## src/rtl/mealy_pattern_detector.sv

```systemverilog
// -----------------------------------------------------------------------------
// mealy_pattern_detector
//
// Serial pattern detector. It watches a bit stream and flags each occurrence
// of a programmable PAT_LEN-bit pattern. The first bit received is the MSB of
// the pattern. This block generalises the single-bit Mealy zero detector: with
// PAT_LEN=2 and pattern 2'b10, y_out matches the legacy zero detector.
//
// Parameters
//   PAT_LEN      pattern length in bits, >= 2
//   PAT_DEFAULT  pattern loaded at reset
//   CNT_W        match counter width, >= 1
//
// Ports
//   clk        in   1        rising-edge clock
//   rstn       in   1        asynchronous active-low reset
//   x_in       in   1        serial data bit
//   x_valid    in   1        x_in is consumed this cycle when high
//   load       in   1        latch `pattern` and restart detection
//   pattern    in   PAT_LEN  new pattern, bit PAT_LEN-1 is received first
//   overlap    in   1        1: overlapping matches, 0: non-overlapping
//   clear      in   1        synchronous clear of match_cnt and cnt_sat
//   y_out      out  1        Mealy match flag, combinational from x_in
//   y_reg      out  1        y_out registered, 1-cycle latency
//   match_cnt  out  CNT_W    saturating count of matches
//   cnt_sat    out  1        high once match_cnt has reached all-ones
//
// Input qualification: a bit is consumed only in a cycle where
// x_valid=1 and load=0. No backpressure is applied, so there is no ready.
// -----------------------------------------------------------------------------
module mealy_pattern_detector #(
    parameter int                 PAT_LEN     = 4,
    parameter logic [PAT_LEN-1:0] PAT_DEFAULT = PAT_LEN'(4'b1010),
    parameter int                 CNT_W       = 8
) (
    input  logic               clk,
    input  logic               rstn,
    input  logic               x_in,
    input  logic               x_valid,
    input  logic               load,
    input  logic [PAT_LEN-1:0] pattern,
    input  logic               overlap,
    input  logic               clear,
    output logic               y_out,
    output logic               y_reg,
    output logic [CNT_W-1:0]   match_cnt,
    output logic               cnt_sat
);

    // fill ranges over 0..PAT_LEN-1; keep at least one bit for PAT_LEN=2.
    localparam int                FILL_W   = (PAT_LEN > 2) ? $clog2(PAT_LEN) : 1;
    localparam logic [FILL_W-1:0] FILL_MAX = FILL_W'(PAT_LEN - 1);
    localparam logic [CNT_W-1:0]  CNT_MAX  = '1;

    logic [PAT_LEN-1:0] pat_q;
    logic [PAT_LEN-2:0] hist_q;   // last PAT_LEN-1 consumed bits, newest at bit 0
    logic [FILL_W-1:0]  fill_q;   // number of valid history bits, saturating

    logic               consume;
    logic               hist_full;
    logic [PAT_LEN-1:0] window;   // history plus the bit on x_in right now
    logic               hit;

    // ------------------------------------------------------------------
    // Match detection (Mealy: depends on the live x_in / x_valid)
    // ------------------------------------------------------------------
    assign consume   = x_valid & ~load;
    assign hist_full = (fill_q == FILL_MAX);
    assign window    = {hist_q, x_in};
    assign hit       = consume & hist_full & (window == pat_q);

    // Reset clears the history asynchronously, which already kills hit;
    // gating with rstn also keeps y_out low during the reset pulse itself.
    assign y_out = hit & rstn;

    // ------------------------------------------------------------------
    // Pattern register and history shifter
    // ------------------------------------------------------------------
    always_ff @(posedge clk or negedge rstn) begin
        if (!rstn) begin
            pat_q  <= PAT_DEFAULT;
            hist_q <= '0;
            fill_q <= '0;
        end else if (load) begin
            // The bit on x_in in the load cycle is deliberately dropped.
            pat_q  <= pattern;
            hist_q <= '0;
            fill_q <= '0;
        end else if (x_valid) begin
            if (hit && !overlap) begin
                // Non-overlapping: the matched bits cannot seed the next
                // match, so the next one needs PAT_LEN fresh bits.
                hist_q <= '0;
                fill_q <= '0;
            end else begin
                hist_q <= window[PAT_LEN-2:0];
                fill_q <= hist_full ? fill_q : fill_q + FILL_W'(1);
            end
        end
    end

    // ------------------------------------------------------------------
    // Registered flag
    // ------------------------------------------------------------------
    always_ff @(posedge clk or negedge rstn) begin
        if (!rstn) begin
            y_reg <= 1'b0;
        end else begin
            y_reg <= hit;
        end
    end

    // ------------------------------------------------------------------
    // Saturating match counter. clear has priority over a coincident hit;
    // that hit still appears on y_out and y_reg.
    // ------------------------------------------------------------------
    always_ff @(posedge clk or negedge rstn) begin
        if (!rstn) begin
            match_cnt <= '0;
            cnt_sat   <= 1'b0;
        end else if (clear) begin
            match_cnt <= '0;
            cnt_sat   <= 1'b0;
        end else if (hit && (match_cnt != CNT_MAX)) begin
            match_cnt <= match_cnt + CNT_W'(1);
            // Raised in the same cycle the count lands on all-ones.
            if (match_cnt == CNT_MAX - CNT_W'(1)) begin
                cnt_sat <= 1'b1;
            end
        end
    end

endmodule

```

## config.mk

```make
export PLATFORM = ihp-sg13g2
export DESIGN_NAME = mealy_pattern_detector
export DESIGN_NICKNAME = d
export VERILOG_FILES = /design/src/rtl/mealy_pattern_detector.sv
export SDC_FILE = /design/constraint.sdc
export NUM_CORES = 1
export LEC_CHECK = 0
export BUFFER_PORTS_ARGS = -buffer_cell sg13g2_buf_4
export CELL_PAD_IN_SITES_DETAIL_PLACEMENT = 1
export CELL_PAD_IN_SITES_GLOBAL_PLACEMENT = 2
export CORE_MARGIN = 20
export CORE_UTILIZATION = 38
export CTS_CLUSTER_DIAMETER = 40
export DETAILED_ROUTE_END_ITERATION = 8
export HOLD_SLACK_MARGIN = 0.15
export PLACE_DENSITY_LB_ADDON = 0.1
export RECOVER_POWER = 100
export SLEW_MARGIN = 20
export SYNTH_ARGS = -nofsm -noshare
export SYNTH_HDL_FRONTEND = slang
export SYNTH_SLANG_ARGS = --single-unit
export TNS_END_PERCENT = 30
```

## constraint.sdc

```tcl
create_clock -name clk -period 2.5 [get_ports clk]
set_input_delay 0.625 -clock clk [delete_from_list [all_inputs] [get_ports clk]]
set_output_delay 0.625 -clock clk [all_outputs]
set_load 0.005 [all_outputs]
```

After elaboration in Yosys (flattened, before gate mapping). Index checks and enable logic that the tools add are counted.

Register bits after elaboration: 19. Input bits: 11. Output and inout port bits: 11. Logic and storage cells: 38.

$add $sub $neg: 2. Equal/unequal tests: 5. Multiplexer cells: 12. Bitwise operators: 5. Reduce and logical (&&, ||, !) cells: 8.

Operator list (count): 8-bit two-way mux (2); 3-bit two-way mux (3); 8-bit by 1-bit adder with 8-bit output (second input constant) (1); 8-bit == test (second input constant) (1); 2-bit two-way mux (4); 8-bit inequality test (second input constant) (1); 2-bit nonzero test (3); 1-bit AND (4); 4-bit == test (1); 2-bit AND reduction (2); 1-bit two-way mux (3); 3-bit by 2-bit inequality test with 1-bit output (second input constant) (1); 2-bit by 1-bit adder with 2-bit output (second input constant) (1); 2-bit == test (second input constant) (1); 1-bit logical AND (2); 1-bit zero test (1); 1-bit NOT (1).

Longest topological paths before layout. Gate-level depths: netlist (run 1).

Word-level depth: 8. Depth in mapped cells: 6. Gate-level depth less buffers: 5.

Least setup slack after synthesis (run 1). No wires, ideal clock.

Path kind: in2out. From: in load. To: out y_out. Arrival time: 1.160 ns. Required time: 1.875 ns. Setup slack: 0.715 ns. Stages: 4. Cell sequence: nand2b_1 or3_1 nor3_2 and2_1.

Cells in the longest elaborated chain, start to end: 5.

Ends and longest elaborated chain: from (decl) (RTL line 40) `input logic load,`; 1-bit NOT (RTL line 67) `assign consume = x_valid & ~load;`; 1-bit AND (RTL line 67); 1-bit AND (2 in a row) (RTL line 70) `assign hit = consume & hist_full & (window == pat_q);`; named net hit (RTL line 62) `logic hit;`; 1-bit AND (RTL line 74) `assign y_out = hit & rstn;`; to (decl) (RTL line 44) `output logic y_out,`.

The timed path passes the listed nets, and every way through them passes these cells.

Worst setup path after layout (run 1). Same ends and word-level chain as after synthesis.

==> metrics.csv, run 1 <==
metric,value,unit
status,"finished, final reports clean",
CP arrival,1.53,ns
total CTS buffers,5,
post-synthesis compound-gate area fraction,0.09565,
clk slew on worst S/H paths,0.06,ns
Pre-antenna DRT Iters,2,
Metal2 GRT Util,0.1160,
GR Util Metal4,0,
num tapcells,0,
share of layout cells above drive strength 1,0.1322,
area delta synth->final,20.76,%
ANT cells,0,
Final Max Tran Viols,0,
initial antenna violation count,0,
Worst setup EP type,output port,
max-fanout violation count,0,
gpl congestion,0.4885,
Placed Cells,115,
synthesis-stage register bit count,19,
depth of the CTS H-tree,2,
Tot Pwr,0.5631,mW
post-synthesis mux area share,0.03261,
# rows,16,
worst hold slack,0.2930,ns
Max Fclk,0.4639,GHz
total gr overflow,0,
I/O Pins,22,
NumNets Final,133,
Metal3 usage,0.07307,
Final setup viols,0,
Post-CTS Setup Inserts,0,
post-DP HPWL,2505,um
pwr/cell area,279.3,nW/um2
cell leakage power,121.6,nW
skew final,0.006109,ns
main combinational cell family by area after synthesis,simple AND/OR/NAND/NOR gates,
clk buf depth,2,
simple logic cell fraction of the synthesized area,0.2370,
gr busiest metal,Metal2,
Core ar.,3977,um2
final period utilization,0.8622,
startpoint types,primary input,
final hold violations,0,
first-pass GRT wire length,5371,um
Initial Utilization,0.4197,
max reg flops,8,
residual DRC count,0,
via count,748,
RSZ-0062 raised after global routing,false,
Hold Crit Class,reg -> reg,
Root Driver,buf_2,
post-synthesis xor/xnor area fraction,0.04348,
Largest regs,"match_cnt (8), pat_q (4), hist_q (3)",
Vias/cell,6.182,
die height,106.3,um
most common flop cell mapped by yosys,dfrbpq_1,
Fin Setup TNS,0,ns
Die X,106.3,um
slew margin rel.,0.8599,
Global Route Usage Sum,0.04592,
number of standard cells in the final layout excluding fillers,121,
die area,11290,um2
synthesized area per cell,18.14,um2
vias in the first global route,828,
port bufs,21,
max-cap viol count,0,
TritonCTS clock tree,done,
routed len/inst,27.76,um
critical-path maximum fanout,7,
Slew @ Worst Pin,0.3514,ns
VDD IR max,0.001726,V
final WL,3359,um
WP data required,1.88,ns
ANT nets after route,0,
final core occ,0.5068,
latest clock arrival within the worst-skew pair,0.20,ns
Syn. warnings,1,
Syn Nets,103,
CTS Sinks,19,
Yosys cell types,23,
Tmin final,2.156,ns
part of the Yosys area used for sequential elements,0.5576,
Largest Register,match_cnt,
First DRT Iteration DRCs,34,
post-synthesis cell count,92,
synthesized area,1669,um2
Post-CTS Resized,0,
largest net degree at the start of global routing,9,
Worst Setup Path Type,in -> out,
CTS Hold Bufs,0,
cell type report:
class / instances / area [um2]
fill: 267 / 1961
sequential: 19 / 930.8
multi-input combinational: 64 / 675.0
timing repair buffer: 26 / 326.6
clock buffer: 5 / 45.36
inverter: 6 / 32.66
clock inverter: 1 / 5.443
cell usage after synthesis (2+ instances only):
cell      number  area (um2)
xnor2_1        5       72.58
and2_1         4       36.29
nor2b_1        2       18.14
or3_1          4       50.80
nand4_1        4       43.55
inv_1          6       32.66
o21ai_1        4       36.29
buf_1          2       14.52
dfrbpq_1      19       930.8
nand3_1        5       45.36
mux2_1         3       54.43
and4_1         2       29.03
nor2_1         7       50.80
nor3_2         2       32.66
nand2b_1       4       36.29
a21oi_1       12       108.9
routing by layer:
metal,vias to the layer above,wire (um)
Metal1,396,-
Metal2,350,1825
Metal3,2,1528
Metal4,0,5
Metal5,-,0
critical path: stages:
cell	delay (ns)
buf_1	0.12
nand2b_1	0.13
or3_1	0.19
nor3_2	0.24
and2_1	0.15
buf_4	0.09
cells in the final DEF (no fill, tap or decap):
cell and n:
dfrbpq_1 19, a21oi_1 12, dlygate4sd2_1 10, buf_4 9
nor2_1 7, inv_1 7, buf_1 7, xnor2_1 5
nand3_1 5, buf_2 5, nand2b_1 4, or3_1 4
and2_1 4, nand4_1 4, o21ai_1 4, mux2_1 3
and4_1 2, nor2b_1 2, nor3_1 2, nand2_2 1
nand2_1 1, nor3_2 1, nor4_1 1, or4_1 1
a221oi_1 1
through the flow:
step,setup slack [ns],area (um2)
3_5_place_dp,0.4622,1987
2_1_floorplan,0.7148,1669
3_3_place_gp,0.5031,1987
6_report,0.3445,2016
5_1_grt,0.2887,2016
4_1_cts,0.4256,2038
power by group:
part	internal, mW	switching (mW)
clock	0.0410	0.0661
sequential	0.417	0.00433
combinational	0.0166	0.0177
worst paths after layout:
| path | cells past startpoint | slack (ns) | start | to |
|---|---|---|---|---|
| min in group asynchronous | 1 | 0.72 | rstn | match_cnt[4] |
| setup / recovery | 6 | 0.34 | load | y_out |
| setup reg to reg | 6 | 1.12 | hist_q[0] | match_cnt[2] |
| hold reg to reg | 2 | 0.29 | cnt_sat | cnt_sat |
| hold / removal | 2 | 0.29 | cnt_sat | cnt_sat |
| max in group asynchronous | 2 | 1.48 | rstn | hist_q[2] |
cell families after synthesis:
logic type	after synthesis
and+or+nand+nor	39
DFF	19
AOI/OAI and AO/OA	17
buffers and inverters	9
xor gates and xnor gates	5
muxes	3
Power figures use the tool's default switching activity.
==> inputs of run 2 (changes only) <==
BUFFER_PORTS_ARGS = -buffer_cell sg13g2_buf_2   (was -buffer_cell sg13g2_buf_4)
SKIP_LAST_GASP = 1   (was not set)
==> metrics.csv, run 2 (synthesized netlist as in run 1, its figures left out) <==
metric,value,unit,change
NumNets Final,133,,unchanged
pwr/cell area,294.8,nW/um2,was 279.3 nW/um2
largest net degree at the start of global routing,9,,unchanged
first-pass GRT wire length,5011,um,was 5371 um
switch share,0.1501,,was 0.1565
critical-path maximum fanout,7,,unchanged
Crit path largest cell delay,0.32,ns,was 0.24 ns
Core ar.,3977,um2,unchanged
routed len/inst,25.30,um,was 27.76 um
final WL,3061,um,was 3359 um
Fin Setup TNS,0,ns,unchanged
I/O Pins,22,,unchanged
max-cap viol count,0,,unchanged
Switching Power,0.08346,mW,was 0.08813 mW
Vias/cell,6.058,,was 6.182
startpoint types,primary input,,unchanged
slew margin rel.,0.8561,,was 0.8599
die area,11290,um2,unchanged
Max Fclk,0.4518,GHz,was 0.4639 GHz
Crit path top cell by count,buf_1,,
vias in the first global route,817,,was 828
RSZ-0062 raised after global routing,false,,unchanged
clk buf depth,2,,unchanged
CTS Hold Bufs,0,,unchanged
Root Driver,buf_2,,unchanged
total CTS buffers,5,,unchanged
initial antenna violation count,0,,unchanged
area delta synth->final,12.93,%,was 20.76%
Die X,106.3,um,unchanged
cell leakage power,127.4,nW,was 121.6 nW
via count,733,,was 748
WL Metal3,1371,um,was 1528 um
Worst path slowest cell,nor3_1,,was nor3_2
status,"finished, final reports clean",,unchanged
TritonCTS clock tree,done,,unchanged
"most common cell after layout, fill and taps aside",dfrbpq_1,,unchanged
post-DP HPWL,2465,um,was 2505 um
VDD IR max,0.001259,V,was 0.001726 V
routed wl Metal4,19,um,was 5 um
total gr overflow,0,,unchanged
ANT cells,0,,unchanged
fillers,276,,was 267
latest clock arrival within the worst-skew pair,0.19,ns,was 0.20 ns
Pre-antenna DRT Iters,2,,unchanged
clk slew on worst S/H paths,0.05,ns,was 0.06 ns
CTS Sinks,19,,unchanged
max reg flops,8,,unchanged
Global Route Usage Sum,0.04299,,was 0.04592
crit path cell chain,buf_1 -> nand2b_1 -> or3_1 -> nor3_1 -> and2_1 -> buf_1,,was buf_1 -> nand2b_1 -> or3_1 -> nor3_2 -> and2_1 -> buf_4
First DRT Iteration DRCs,29,,was 34
skew final,0.005401,ns,was 0.006109 ns
depth of the CTS H-tree,2,,unchanged
WP data required,1.88,ns,about the same
most frequent cells in the layout,"dfrbpq_1, buf_1, buf_2, a21oi_1",,"was dfrbpq_1, a21oi_1, dlygate4sd2_1, buf_4"
Placed Cells,115,,unchanged
Largest regs,"match_cnt (8), pat_q (4), hist_q (3)",,unchanged
Metal2 Wirelength,1670,um,was 1825 um
Final Max Tran Viols,0,,unchanged
# rows,16,,unchanged
number of standard cells in the final layout excluding fillers,121,,unchanged
residual DRC count,0,,unchanged
port bufs,21,,unchanged
final hold violations,0,,unchanged
Post-CTS Resized,0,,unchanged
Pint,0.4722,mW,was 0.4748 mW
Slew @ Worst Pin,0.3608,ns,was 0.3514 ns
clock share of power,0.188,,was 0.190
final period utilization,0.8853,,was 0.8622
Largest Register,match_cnt,,unchanged
share of layout cells above drive strength 1,0.1157,,was 0.1322
Worst setup EP type,output port,,unchanged
Logic pwr share,0.054,,was 0.061
num tapcells,0,,unchanged
Final setup viols,0,,unchanged
Worst Setup Path Type,in -> out,,unchanged
Hold Crit Class,reg -> reg,,unchanged
ANT nets after route,0,,unchanged
Post-CTS Setup Inserts,0,,unchanged
gpl congestion,0.4883,,was 0.4885
Tmin final,2.213,ns,was 2.156 ns
Initial Utilization,0.4197,,unchanged
register share of total power,0.759,,was 0.749
max-fanout violation count,0,,unchanged
CP arrival,1.59,ns,was 1.53 ns
die height,106.3,um,unchanged
-- run 2: changes by cell type in the layout (fill, tap and decap cells not counted) --
cell	previous run	this run
buf_1	7	18
buf_2	5	13
buf_4	9	0
dlygate4sd2_1	10	0
nor3_1	2	3
nor3_2	1	0
-- run 2: area by class of cell --
cell class / count / area, um2 / share of cell area
clock buffers: 5 / 45.36 / 0.02406
clock inverters: 1 / 5.443 / 0.002887
inverters: 6 / 32.66 / 0.01732
multi-input cells: 64 / 667.7 / 0.3542
flip-flops and latches: 19 / 930.8 / 0.4937
repair buffers: 26 / 203.2 / 0.1078
-- run 2: power by group through the flow --
stage	logic, mW	clock network (mW)	registers [mW]
after global routing	0.0342	0.125	0.421
final	0.0298	0.104	0.422
after detailed placement	0.0311	0	0.428
after floorplan	0.0169	0	0.427
after CTS	0.0312	0.109	0.422
after global placement	0.0303	0	0.428
-- run 2: path summary, 6_finish.rpt --
check | depth (start not counted) | startpoint | slack, ns | endpoint
setup / recovery | 6 | load | 0.29 | y_out
hold / removal | 2 | cnt_sat | 0.31 | cnt_sat
setup reg to reg | 6 | pat_q[3] | 1.19 | match_cnt[2]
hold reg to reg | 2 | cnt_sat | 0.31 | cnt_sat
max in group asynchronous | 2 | rstn | 1.46 | pat_q[3]
min in group asynchronous | 1 | rstn | 0.77 | match_cnt[3]
-- run 2: worst max-delay path: cells and delay by family --
kind | cells | cell delay (ns)
buffers and inverters | 2 | 0.19
AND/OR/NAND/NOR | 4 | 0.77
-- run 2: metrics by stage --
stage / cell area, um2 / power, mW / utilization / hold slack (ns) / worst slack (ns)
floorplan: 1669 / 0.4442 / - / 0.2693 / 0.7148
global placement: 1872 / 0.4587 / 0.4708 / 0.2708 / 0.4965
detailed placement: 1872 / 0.4595 / 0.4708 / 0.2881 / 0.4749
CTS: 1923 / 0.5615 / 0.4836 / 0.3059 / 0.4706
global route: 1885 / 0.5800 / 0.4740 / 0.3349 / 0.1999
finish: 1885 / 0.5558 / 0.4740 / 0.3061 / 0.2867
-- run 2: routing by layer --
metal / up-vias / GRT usage / part of all wire
Metal2: 333 / 0.1125 / 0.55
Metal5: - / 0 / 0
Metal1: 394 / - / -
Metal3: 6 / 0.06550 / 0.45
Metal4: 0 / 0 / 0.0062
==> inputs of run 3 (changes only) <==
==> constraint.sdc (replaced) <==
create_clock -name clk -period 2.5 [get_ports clk]
set_input_delay 0.625 -clock clk [delete_from_list [all_inputs] [get_ports clk]]
set_output_delay 0.625 -clock clk [all_outputs]
set_load 0.01 [all_outputs]
==> metrics.csv, run 3 (synthesized netlist as in run 1, its figures left out) <==
metric,value,unit,change
status,"finished, final reports clean",,unchanged
Worst setup EP type,output port,,unchanged
port bufs,21,,unchanged
Multi-input gate area,675.0,um2,was 667.7 um2
Vias/cell,6.058,,unchanged
clk slew on worst S/H paths,0.05,ns,about the same
"most common cell after layout, fill and taps aside",dfrbpq_1,,unchanged
Global Route Usage Sum,0.04299,,unchanged
pwr/cell area,294.0,nW/um2,was 294.8 nW/um2
gpl congestion,0.4883,,unchanged
Final Max Tran Viols,0,,unchanged
total gr overflow,0,,unchanged
startpoint types,primary input,,unchanged
Final setup viols,0,,unchanged
initial antenna violation count,0,,unchanged
max reg flops,8,,unchanged
Pre-antenna DRT Iters,2,,unchanged
total CTS buffers,5,,unchanged
TritonCTS clock tree,done,,unchanged
Max Fclk,0.4787,GHz,was 0.4518 GHz
Die X,106.3,um,unchanged
Worst Setup Path Type,in -> out,,unchanged
Post-CTS Setup Inserts,0,,unchanged
CTS Hold Bufs,0,,unchanged
FF-to-FF setup slack,1.18,ns,was 1.19 ns
post-DP HPWL,2465,um,unchanged
final hold violations,0,,unchanged
routed len/inst,25.31,um,was 25.30 um
area delta synth->final,13.37,%,was 12.93%
num tapcells,0,,unchanged
I/O Pins,22,,unchanged
largest net degree at the start of global routing,9,,unchanged
Core ar.,3977,um2,unchanged
Slew @ Worst Pin,0.3193,ns,was 0.3608 ns
First DRT Iteration DRCs,33,,was 29
RSZ-0062 raised after global routing,false,,unchanged
Fin Setup TNS,0,ns,unchanged
cell leakage power,126.7,nW,was 127.4 nW
Initial Utilization,0.4197,,unchanged
Hold Crit Class,reg -> reg,,unchanged
ANT cells,0,,unchanged
max-fanout violation count,0,,unchanged
VDD IR max,0.001259,V,about the same
Largest regs,"match_cnt (8), pat_q (4), hist_q (3)",,unchanged
Post-CTS Resized,0,,unchanged
latest clock arrival within the worst-skew pair,0.19,ns,about the same
CP arrival,1.46,ns,was 1.59 ns
critical-path maximum fanout,7,,unchanged
slew margin rel.,0.8727,,was 0.8561
skew final,0.005401,ns,unchanged
die height,106.3,um,unchanged
die area,11290,um2,unchanged
Tmin final,2.089,ns,was 2.213 ns
first-pass GRT wire length,5011,um,unchanged
NumNets Final,133,,unchanged
residual DRC count,0,,unchanged
WP data required,1.88,ns,about the same
via count,733,,unchanged
share of layout cells above drive strength 1,0.1240,,was 0.1157
Largest Register,match_cnt,,unchanged
fillers,277,,was 276
vias in the first global route,817,,unchanged
CTS Sinks,19,,unchanged
depth of the CTS H-tree,2,,unchanged
Root Driver,buf_2,,unchanged
Tot Pwr,0.5563,mW,was 0.5558 mW
# rows,16,,unchanged
most frequent cells in the layout,"dfrbpq_1, buf_1, buf_2, a21oi_1",,unchanged
ANT nets after route,0,,unchanged
max-cap viol count,0,,unchanged
clk buf depth,2,,unchanged
Register Area,930.8,um2,unchanged
final period utilization,0.8356,,was 0.8853
final WL,3063,um,was 3061 um
-- run 3: cell count changes in the layout (fill, tap and decap cells not counted) --
cell,before,now
nor3_1,3,2
nor3_2,0,1
-- run 3: area by class of cell --
| type | instances | share of cell area |
|---|---|---|
| sequential | 19 | 0.4919 |
| multi-input combinational | 64 | 0.3567 |
| timing repair buffer | 26 | 0.1074 |
| clock buffer | 5 | 0.02397 |
| inverter | 6 | 0.01726 |
| clock inverter | 1 | 0.002876 |
-- run 3: critical path: stages --
cell      delay, ns
buf_1          0.11
nand2b_1       0.13
or3_1          0.17
nor3_2         0.20
and2_1         0.14
buf_1          0.09
-- run 3: report_power, final --
| group | switching [mW] | total, mW | internal, mW |
|---|---|---|---|
| logic | 0.0164 | 0.0303 | 0.0139 |
| registers | 0.00418 | 0.422 | 0.417 |
| clock network | 0.0634 | 0.104 | 0.0409 |
-- run 3: worst paths after layout --
kind,to,cells past startpoint,from
worst min-delay path,cnt_sat,2,cnt_sat
worst max register to register,match_cnt[2],6,hist_q[0]
worst min register to register,cnt_sat,2,cnt_sat
worst max-delay path,y_out,6,load
max in group asynchronous,pat_q[3],2,rstn
min in group asynchronous,match_cnt[3],1,rstn
-- run 3: metrics by stage --
stage / hold WS (ns) / instances / cell area (um2) / setup slack [ns] / utilization
after global routing: 0.3349 / 121 / 1892 / 0.3325 / 0.4758
final: 0.3061 / 121 / 1892 / 0.4111 / 0.4758
after detailed placement: 0.2881 / 115 / 1872 / 0.4671 / 0.4708
after floorplan: 0.2869 / 92 / 1669 / 0.6990 / -
after CTS: 0.3059 / 121 / 1923 / 0.4628 / 0.4836
after global placement: 0.2708 / 115 / 1872 / 0.4887 / 0.4708
-- run 3: routing by layer --
layer   up-vias  routed length, um  GRT usage
Metal2      333               1670     0.1125
Metal1      394                  -          -
Metal5        -                  0          0
Metal3        6               1373    0.06550
Metal4        0                 19          0
